--- src/rtl/input_cond.sv ---
// input_cond: synchronizes, debounces and edge-detects board inputs, with sticky events and irq.
// Define INPUT_COND_FALL_EVT_EN to make releases (fall) set evt as well as presses.
module input_cond #(
  parameter int WIDTH      = 8,
  parameter int TICK_DIV   = 1000,
  parameter int STABLE_CNT = 4
) (
  input  logic             clk,
  input  logic             reset,
  input  logic [WIDTH-1:0] din,
  input  logic [WIDTH-1:0] evt_clr,
  output logic [WIDTH-1:0] dout,
  output logic [WIDTH-1:0] rise,
  output logic [WIDTH-1:0] fall,
  output logic [WIDTH-1:0] evt,
  output logic             irq,
  output logic             tick
);
  localparam int PW = TICK_DIV > 1 ? $clog2(TICK_DIV) : 1;
  localparam logic [PW-1:0] PRE_MAX = PW'(TICK_DIV - 1);
  localparam logic [3:0] CNT_MAX = 4'(STABLE_CNT - 1);
  logic [PW-1:0] pre_q, pre_d;
  logic tick_q, tick_d, irq_q, irq_d;
  logic [WIDTH-1:0] sync_q, s_q, dout_q, dout_d, rise_q, rise_d, fall_q, fall_d, evt_q, evt_d;
  logic [3:0] cnt_q [WIDTH];
  logic [3:0] cnt_d [WIDTH];
  always_comb begin
    pre_d  = pre_q == PRE_MAX ? '0 : pre_q + 1'b1;
    tick_d = pre_q == PRE_MAX;
    dout_d = dout_q;
    for (int i = 0; i < WIDTH; i++) begin
      cnt_d[i] = cnt_q[i];
      if (tick_q) begin
        if (s_q[i] == dout_q[i]) cnt_d[i] = '0;
        else if (cnt_q[i] == CNT_MAX) begin
          dout_d[i] = s_q[i];
          cnt_d[i]  = '0;
        end else cnt_d[i] = cnt_q[i] + 4'd1;
      end
    end
    rise_d = dout_d & ~dout_q;
    fall_d = ~dout_d & dout_q;
    // set sources are OR'd after the clear so a same-cycle event is never lost
`ifdef INPUT_COND_FALL_EVT_EN
    evt_d = (evt_q & ~evt_clr) | rise_q | fall_q;
`else
    evt_d = (evt_q & ~evt_clr) | rise_q;
`endif
    irq_d = |evt_d;
  end
  always_ff @(posedge clk) begin
    if (reset) begin
      pre_q  <= '0;
      tick_q <= 1'b0;
      sync_q <= '0;
      s_q    <= '0;
      dout_q <= '0;
      rise_q <= '0;
      fall_q <= '0;
      evt_q  <= '0;
      irq_q  <= 1'b0;
      cnt_q  <= '{default: '0};
    end else begin
      pre_q  <= pre_d;
      tick_q <= tick_d;
      sync_q <= din;
      s_q    <= sync_q;
      dout_q <= dout_d;
      rise_q <= rise_d;
      fall_q <= fall_d;
      evt_q  <= evt_d;
      irq_q  <= irq_d;
      cnt_q  <= cnt_d;
    end
  end
  assign dout = dout_q;
  assign rise = rise_q;
  assign fall = fall_q;
  assign evt  = evt_q;
  assign irq  = irq_q;
  assign tick = tick_q;
endmodule

--- config.mk ---
export PLATFORM = asap7
export DESIGN_NAME = input_cond
export DESIGN_NICKNAME = d
export VERILOG_FILES = /design/src/rtl/input_cond.sv
export SDC_FILE = /design/constraint.sdc
export NUM_CORES = 1
export LEC_CHECK = 0
export ABC_CLOCK_PERIOD_IN_PS = 237
export BUFFER_PORTS_ARGS = -buffer_cell BUFx2_ASAP7_75t_R
export CORE_MARGIN = 2.5
export CORE_UTILIZATION = 52
export CORNER = TC
export DETAILED_ROUTE_END_ITERATION = 10
export PLACE_DENSITY = 0.8
export SLEW_MARGIN = 10
export SYNTH_ARGS = -nofsm -noshare
export SYNTH_HDL_FRONTEND = slang
export SYNTH_SLANG_ARGS = --single-unit
--- constraint.sdc ---
# times in ps, capacitances in fF
create_clock -name clk -period 237 [get_ports clk]
set_clock_uncertainty 15 [all_clocks]
set_input_delay 0 -clock clk [delete_from_list [all_inputs] [get_ports clk]]
set_output_delay 0 -clock clk [all_outputs]
set_load 2 [all_outputs]
==> results of run 1 <==
==> registers in the layout (all words and copies together) (netlist names) <==
name / count
evt: 8
dout: 8
irq: 1
fall: 8
s_q: 8
tick: 1
rise: 8
sync_q: 8
cnt_q: 32
pre_q: 10
==> report_power, final <==
group          switching (W)  internal [W]  leakage [nW]   total, W
sequential        0.00000369      0.000459          20.2   0.000463
combinational      0.0000204     0.0000308          44.5  0.0000513
clock               0.000150     0.0000872          1.60   0.000237
==> cells by family after synthesis <==
family                    count (synthesis)  synth area share (%)
buffers and inverters                    72                  6.74
DFF                                      92                  50.6
and+or+nand+nor                         142                  25.9
AOI/OAI and AO/OA                        44                  8.58
xor gates and xnor gates                 27                  8.17
==> how the worst min path moves through the flow <==
stage | start | to | cells after the start
after floorplan | din[0] | sync_q[0]$_SDFF_PP0_ | 1
after detailed placement | din[2] | sync_q[2]$_SDFF_PP0_ | 2
after CTS | evt_clr[3] | evt[3]$_SDFF_PP0_ | 7
after global routing | evt_clr[7] | evt[7]$_SDFF_PP0_ | 7
after global placement | din[2] | sync_q[2]$_SDFF_PP0_ | 2
final | evt_clr[7] | evt[7]$_SDFF_PP0_ | 7
==> metrics by stage <==
step	power [W]	std cells	setup slack, ps	area (µm²)
after floorplan	0.000505	377	-18.2	53.0
after global placement	0.000517	511	-4.32	60.0
after detailed placement	0.000517	511	-6.41	60.0
after CTS	0.000751	607	-5.92	67.3
after global routing	0.000768	612	-11.6	68.5
final	0.000751	612	-5.77	68.5
==> routing by layer <==
metal,up-vias,share of wire [%],global-route usage [%]
M2,1884,39,11.0
M7,-,0,0
M3,147,50,10.8
M1,1533,-,-
M5,0,2.4,1.46
M6,0,0,0
M4,31,8.5,2.62
==> cells in the mapped netlist, drive strengths merged <==
cell	number
AND2	20
AND3	14
AND4	15
AND5	3
AO21	8
AOI21	1
BUF	10
DFFHQN	92
INV	62
NAND2	13
NAND3	1
NOR2	44
NOR3	8
OA21	24
OA211	9
OAI21	2
OR2	1
OR3	12
OR4	2
OR5	9
XNOR2	17
XOR2	10
==> cell type report <==
type                       count  area, µm²
tap                           72       2.10
clock inverter                 2      0.175
sequential                    92       26.8
inverter                      62       2.77
clock buffer                  14       1.28
fill                         452       29.2
multi-input combinational    213       23.3
timing repair buffer         157       12.0
==> layout by cell type, fill, tap and decap left out, types with 3 or more instances in the layout <==
cell type / Yosys / routed
INVx1: 61 / 61
AO21x1: 8 / 8
NOR3x1: 8 / 5
AND2x2: 20 / 20
BUFx2: 6 / 143
NOR3x2: 0 / 3
OA211x2: 9 / 9
AND3x1: 14 / 11
NOR2x1: 44 / 44
NAND2x1: 13 / 13
DFFHQNx1: 92 / 92
AND3x4: 0 / 3
BUFx3: 3 / 21
AND4x1: 15 / 15
XOR2x2: 10 / 10
OA21x2: 24 / 24
BUFx6f: 1 / 3
AND5x1: 3 / 3
XNOR2x2: 17 / 17
BUFx4f: 0 / 3
OR3x1: 11 / 11
OR5x1: 9 / 9
==> repair_timing <==
action                                  CTS  global route
setup buffers                             2             2
hold buffers                             78             2
cloned                                    0             2
pin swaps                                 3             5
hold endpoints to repair                 57             2
endpoints found under the setup margin    3            13
resized for setup                         2            13
==> worst max-delay path, delay by kind of cell, from the launching register on <==
| kind | cells | cell delay (ps) |
|---|---|---|
| AND/OR/NAND/NOR | 3 | 122 |
| XOR/XNOR | 1 | 35 |
| flip-flops | 1 | 60 |
==> run summary, run 1 <==
Placer Congestion -> 0.511
Drt pass-1 iters -> 3
Wire length on M4 -> 85 µm
Die W -> 15.1 µm
Slew headroom -> 82.0%
Fmax -> 4.12 GHz
Pwr/cell area -> 11000 mW/mm²
CP Capture Type -> flip-flop
Top post-synthesis cells by area -> DFFHQNx1 (51%), NOR2x1 (7.3%), XNOR2x2 (5.1%)
Mapped cell area -> 53.0 µm²
Status -> complete, but fails checks
R2R Path End -> pre_q[7]$_SDFF_PP0_
Initial Util -> 54.3%
Via density -> 5.87
Remaining DRCs -> 0
Sink Count -> 92
Routed vias -> 3595
Largest stage delay, worst path -> 60 ps
Final Hold Viols -> 0
CP required -> 278 ps
Worst EP arrival -> 284 ps
Final nets -> 553
Avg Cell Area, Syn -> 0.141 µm²
Post-synth top area share -> 50.6%
Sequence of cells on the critical path -> OR4x2 -> OR4x2 -> XOR2x2 -> AND2x2
Ant diodes -> 0
Sequential-to-total area share from yosys stat -> 50.6%
H-tree depth reported by CTS -> 3
Total die area -> 228 µm²
CP Max Fanout -> 3
R2R depth -> 4
Maximum VDD drop -> 3930 µV
Count of final setup violators -> 1
Layout Utilization -> 70.1%
Post-route ant nets -> 0
Drt wl/cell -> 1.63 µm
Worst R2R Start -> pre_q[3]$_SDFF_PP0_
CTS Buf Count -> 9
Starting DRT DRC Count -> 62
Hold WS -> 4.31 ps
Die Y -> 15.1 µm
Slowest-stage cell, CP -> DFFHQNx1
Total GRT Usage -> 5.34%
First-pass GRT wire length -> 1610 µm
Deepest clock path buffer count -> 2
Placeable Area -> 97.6 µm²
Synth unique cells -> 26
Crit. Startpoint -> pre_q[3]$_SDFF_PP0_
Max_cap viols -> 0
Worst setup margin -> -5.77 ps
Wire length on M2 -> 394 µm
Clk pin slew, worst setup/hold paths -> 41 ps
Post-DP HPWL -> 677 µm
WL M3 -> 495 µm
Grt total ovfl -> 0
Critical path class -> flip-flop to flip-flop
Unrepaired setup endpoints after global routing -> yes
Setup tns final -> -5.77 ps
Clk Latency, worst-skew pair -> 67 ps
CTS tree -> done
Vias in the first global route -> 3470
Syn nets -> 395
Fin crit period -> 243 ps
Largest net degree at the start of global routing -> 23
#FFs+latches synth -> 92
Setup crit end -> pre_q[7]$_SDFF_PP0_
Dominant cell type by area after synthesis -> DFFHQNx1
R2R setup slack -> -6 ps
Detailed Route WL -> 999 µm
Slew @ Worst Pin -> 57.7 ps
Area growth syn-to-layout -> 29.2%
YS warnings -> 1
Critical path startpoint category -> flip-flop
Violated checks -> setup timing
Slew Limit Fails -> 0
Tcrit/Tclk final -> 102%
Core Rows -> 36
Type of the most critical hold path -> input port to flip-flop
Critical Path Most Common Cell -> OR4x2
Mapped Cells -> 377
Port bufs -> 51
Ports -> 52
Clk root buf -> BUFx2
Fraction of layout cells with a size suffix above 1 -> 48.9%
Lkg Pwr -> 66.4 nW
No activity file was read; power rests on OpenSTA's default activity.
==> run 2, diff against run 1 <==
Settings changed: ABC_CLOCK_PERIOD_IN_PS 237 to 300, CORE_UTILIZATION 52 to 55, PLACE_DENSITY 0.8 to 0.81, RECOVER_POWER set to 100.
Clock period 237 ps to 300 ps, I/O delays scaled along.
==> run 2 against run 1 <==
The run now ends clean. Combinational power is 29% lower. Clock-buffer cell count fell by 1. Largest power group unchanged. Clock power increased by 14%. Core utilization grew 2.1 points. Critical endpoint is now tick. Global-route usage increased by 0.45 points. Critical path type is now flip-flop to primary output. Worst setup slack improved by 32 ps.
==> run summary, run 2 (same netlist as run 1, synthesis figures left out) <==
Commonest non-fill, non-tap cell in the layout -> BUFx2
Max FFs per register -> 32
Setup tns final -> 0 ps
Placeable Area -> 92.4 µm²
Max_cap viols -> 0
Remaining DRCs -> 0
CP required -> 285 ps
Detailed Route WL -> 1020 µm
CP Capture Type -> primary output
Total die area -> 220 µm²
Slew headroom -> 54.7%
Status -> finished clean
Pwr/cell area -> 10100 mW/mm²
First-pass GRT wire length -> 1640 µm
Total GRT Usage -> 5.79%
Routed vias -> 3591
Fmax -> 3.66 GHz
Fraction of layout cells with a size suffix above 1 -> 45.6%
Post-DP HPWL -> 666 µm
Slew @ Worst Pin -> 145 ps
H-tree depth reported by CTS -> 3
CP Max Fanout -> 25
Final nets -> 535
Drt pass-1 iters -> 4
Via density -> 6.07
Deepest clock path buffer count -> 2
Tcrit/Tclk final -> 91.2%
CP bufs+invs -> 3
Sink Count -> 92
Slew Limit Fails -> 0
Lkg Pwr -> 63.7 nW
Core Rows -> 35
Cell family with most CP delay -> buffers and inverters
Fin crit period -> 273 ps
Area growth syn-to-layout -> 25.9%
Final Hold Viols -> 0
Ant diodes -> 0
Maximum VDD drop -> 4380 µV
Largest stage delay, worst path -> 65 ps
Port bufs -> 51
Critical path startpoint category -> flip-flop
Worst EP arrival -> 258 ps
Largest net degree at the start of global routing -> 28
Placed cell area -> 58.3 µm²
Top reg by flops -> cnt_q
Placer Congestion -> 0.531
Clk Latency, worst-skew pair -> 70 ps
Drt wl/cell -> 1.72 µm
Initial Util -> 57.4%
Slowest-stage cell, CP -> DFFHQNx1
Die Y -> 14.8 µm
Grt total ovfl -> 0
Vias in the first global route -> 3546
Type of the most critical hold path -> input port to flip-flop
Critical path class -> flip-flop to primary output
Design Area, Final -> 66.7 µm²
Clk pin slew, worst setup/hold paths -> 48 ps
Setup bufs post-CTS -> 0
Top Registers -> cnt_q x32, pre_q x10
Unrepaired setup endpoints after global routing -> no
Ports -> 52
CTS tree -> done
Most frequent cells in the layout -> BUFx2 (148), DFFHQNx1 (92), INVx1 (62), NOR2x1 (44), OA21x2 (24)
CTS Buf Count -> 9
Clk root buf -> BUFx2
Count of final setup violators -> 0
Post-route ant nets -> 0
Starting DRT DRC Count -> 60
Die W -> 14.8 µm
Sequence of cells on the critical path -> BUFx6f -> INVx1 -> BUFx2
==> run 2: metal layers <==
layer	vias to the layer above	routed length, µm	part of all wire, %	GRT usage (%)
M5	0	45	4.4	2.15
M1	1500	-	-	-
M7	-	0	0	0
M6	0	0	0	0
M4	43	95	9.3	2.42
M3	151	505	50	11.9
M2	1897	371	36	11.7
==> run 2: timing repair <==
action | CTS | global route
endpoints found under the hold margin | 38 | 0
resized for setup | 0 | 0
hold buffers | 84 | 0
==> run 2: worst min-delay path, delay by kind of cell <==
family | cells | cell delay, ps
buffers and inverters | 6 | 100
AND/OR/NAND/NOR | 1 | 17
==> run 2: final cells by class <==
cell class | count | area (µm²)
sequential | 92 | 26.8
clock inverter | 3 | 0.335
fill | 417 | 25.6
timing repair buffer | 139 | 10.2
clock buffer | 13 | 2.04
inverter | 62 | 2.71
tap | 70 | 2.04
multi-input combinational | 213 | 22.6
==> run 2: final timing paths <==
check                                           from                    to  slack [ps]  depth (start not counted)
worst max-delay path                 tick$_SDFF_PP0_                  tick          27                          3
worst min-delay path                          din[2]  sync_q[2]$_SDFF_PP0_          10                          7
worst max register to register   pre_q[0]$_SDFF_PP0_   pre_q[7]$_SDFF_PP0_          29                          4
worst min register to register  sync_q[7]$_SDFF_PP0_     s_q[7]$_SDFF_PP0_          30                          1
==> run 2: through the flow <==
step	hold slack (ps)	utilization [%]	worst slack, ps	power (W)	cells
final	9.61	72.3	26.5	0.000673	592
after global placement	7.67	63.1	39.9	0.000403	492
after floorplan	-8.95	-	44.8	0.000399	377
after CTS	7.07	72.3	28.8	0.000673	592
after global routing	5.35	72.3	13.9	0.000687	592
after detailed placement	7.75	63.1	33.9	0.000404	492
==> run 2: power breakdown <==
group          total [W]  switching (W)  internal, W
Combinational  0.0000362      0.0000150    0.0000212
Sequential      0.000366     0.00000367     0.000362
Clock           0.000271       0.000131     0.000139
Total           0.000673       0.000150     0.000523
==> run 3, diff against run 2 <==
Settings changed: ABC_CLOCK_PERIOD_IN_PS 300 to 220, CORE_ASPECT_RATIO set to 1.5, CORE_UTILIZATION 55 to 52, GPL_TIMING_DRIVEN set to 0, PLACE_DENSITY 0.81 to 0.8.
Clock period 300 ps to 220 ps, I/O delays scaled along.
==> run 3 against run 2 <==
The flow now finishes with violations (setup timing). Core utilization fell by 1.7 points. First-iteration DRC count rose by 92%. Die area up 4.7%. Combinational power is 37% higher. Via count up 3.1%. Clock power grew 20%. Register-to-register slack worse by 60 ps. Worst hold slack worse by 6.2 ps.
==> run summary, run 3 (same netlist as run 1, synthesis figures left out) <==
GRT Max-Usage Layer -> M3
Sequence of cells on the critical path -> OR4x2 -> OR4x2 -> XOR2x2 -> AND2x2
Commonest non-fill, non-tap cell in the layout -> BUFx2
Initial Util -> 53.5%
CTS Buf Count -> 9
Largest net degree at the start of global routing -> 16
Finished Layout Cells -> 611
Count of final setup violators -> 14
Critical path startpoint category -> flip-flop
Post-DP HPWL -> 719 µm
Filler cells -> 390
Lkg Pwr -> 69.2 nW
Clk Latency, worst-skew pair -> 66 ps
Type of the most critical hold path -> input port to flip-flop
Crit. Startpoint -> pre_q[0]$_SDFF_PP0_
Die W -> 13.2 µm
Maximum VDD drop -> 5350 µV
Die Y -> 17.4 µm
Top Registers -> cnt_q x32, pre_q x10
Max_cap viols -> 0
Deepest clock path buffer count -> 2
Unrepaired setup endpoints after global routing -> yes
Most frequent cells in the layout -> BUFx2 (125), DFFHQNx1 (92), INVx1 (61), NOR2x1 (44), OA21x2 (24)
Cells after DPL -> 517
Fin crit period -> 251 ps
Critical path class -> flip-flop to flip-flop
Total GRT Usage -> 5.66%
Slew Limit Fails -> 0
Sink Count -> 92
CP Capture Type -> flip-flop
Fmax -> 3.99 GHz
Port bufs -> 50
Fraction of layout cells with a size suffix above 1 -> 49.9%
Final nets -> 535
Slew @ Worst Pin -> 65.5 ps
CP required -> 258 ps
Top reg by flops -> cnt_q
Sequential share of power -> 57.1%
Remaining DRCs -> 0
R2R Path End -> pre_q[7]$_SDFF_PP0_
Placeable Area -> 99.1 µm²
Post-route ant nets -> 0
P_sw -> 0.000198 W
Combinational share of power -> 5.7%
First-pass GRT wire length -> 1700 µm
Layout Utilization -> 70.6%
Setup crit end -> pre_q[7]$_SDFF_PP0_
Drt pass-1 iters -> 4
Routed vias -> 3701
Largest stage delay, worst path -> 58 ps
Total die area -> 230 µm²
Routing usage on M2 -> 9.88%
Clk network pwr share -> 37.2%
Worst EP arrival -> 288 ps
Drt wl/cell -> 1.87 µm
Pwr/cell area -> 12500 mW/mm²
CTS tree -> done
Detailed Route WL -> 1140 µm
R2R depth -> 4
Core Rows -> 45
Ant diodes -> 0
Violated checks -> setup timing
CP Max Fanout -> 5
Status -> complete, but fails checks
Starting DRT DRC Count -> 115
Grt total ovfl -> 0
Placer Congestion -> 0.559
Worst R2R Start -> pre_q[0]$_SDFF_PP0_
Critical Path Most Common Cell -> OR4x2
H-tree depth reported by CTS -> 3
Switching Fraction -> 22.5%
Max FFs per register -> 32
Clk root buf -> BUFx4
Pint -> 0.000678 W
Slowest-stage cell, CP -> DFFHQNx1
Final Hold Viols -> 0
Worst setup margin -> -30.6 ps
R2R setup slack -> -31 ps
Vias in the first global route -> 3541
M3 global-route usage -> 13.2%
Slew headroom -> 79.5%
M4 Use GR -> 2.11%
Clk pin slew, worst setup/hold paths -> 30 ps
Tcrit/Tclk final -> 114%
Via density -> 6.06
Ports -> 52
Area growth syn-to-layout -> 31.9%
==> run 3: cell types whose count changed in the layout (fill, tap and decap cells not counted), sizes merged <==
cell	change
BUF	-1
==> run 3: how the worst min path moves through the flow <==
stage | start | end | slack, ps | depth (start not counted)
5_1_grt | din[2] | sync_q[2]$_SDFF_PP0_ | 0.4 | 6
2_1_floorplan | din[0] | sync_q[0]$_SDFF_PP0_ | -9 | 1
4_1_cts | reset | evt[5]$_SDFF_PP0_ | 0.8 | 5
3_3_place_gp | din[6] | sync_q[6]$_SDFF_PP0_ | 8 | 2
6_report | din[3] | sync_q[3]$_SDFF_PP0_ | 3 | 6
3_5_place_dp | din[3] | sync_q[3]$_SDFF_PP0_ | 8 | 2
==> run 3: routing by layer <==
layer / vias up / routed length [µm] / part of all wire [%]
M1: 1492 / - / -
M2: 1987 / 370 / 32
M3: 169 / 640 / 56
M4: 47 / 80 / 7.0
M5: 6 / 50 / 4.4
M6: 0 / 0 / 0
M7: - / 0 / 0
==> run 3: power groups by stage <==
stage	combinational, W	clock (W)	sequential (W)
finish	0.0000497	0.000326	0.000500
global route	0.0000516	0.000341	0.000500
CTS	0.0000474	0.000327	0.000500
detailed placement	0.0000298	0	0.000522
global placement	0.0000296	0	0.000522
floorplan	0.0000220	0	0.000522
==> run 3: area by class of cell <==
class                   count  area [µm²]  area share, %
clock buffers              12        1.68           2.40
multi-input cells         213        24.8           35.4
inverters                  62        2.73           3.90
flip-flops and latches     92        26.8           38.4
repair buffers            129        9.78           14.0
well taps                  90        2.62           3.75
clock inverters             3       0.306          0.438
plain buffers              10        1.20           1.71
==> run 3: worst max-delay path, delay by kind of cell (launching register included) <==
family / cells / cell delay (ps)
and+or+nand+nor: 3 / 128
xor gates and xnor gates: 1 / 35
DFF: 1 / 58
==> run 3: timing repair <==
item | in CTS | in global routing
resized for setup | 22 | 20
hold buffers | 66 | 1
setup buffers | 7 | 5
pin swaps | 13 | 16
hold endpoints to repair | 58 | 4
cloned | 0 | 1
setup endpoints to repair | 22 | 37
==> run 3: through the flow <==
stage	setup WS, ps	total power, W	hold slack (ps)	setup TNS (ps)	area (µm²)
after floorplan	-35.0	0.000544	-8.95	-104	53.1
after global placement	-41.1	0.000552	7.77	-280	59.4
after detailed placement	-42.2	0.000552	7.78	-295	59.4
after CTS	-28.4	0.000874	0.803	-82.0	68.5
after global routing	-33.4	0.000893	0.437	-212	69.9
final	-30.6	0.000876	3.39	-128	69.9
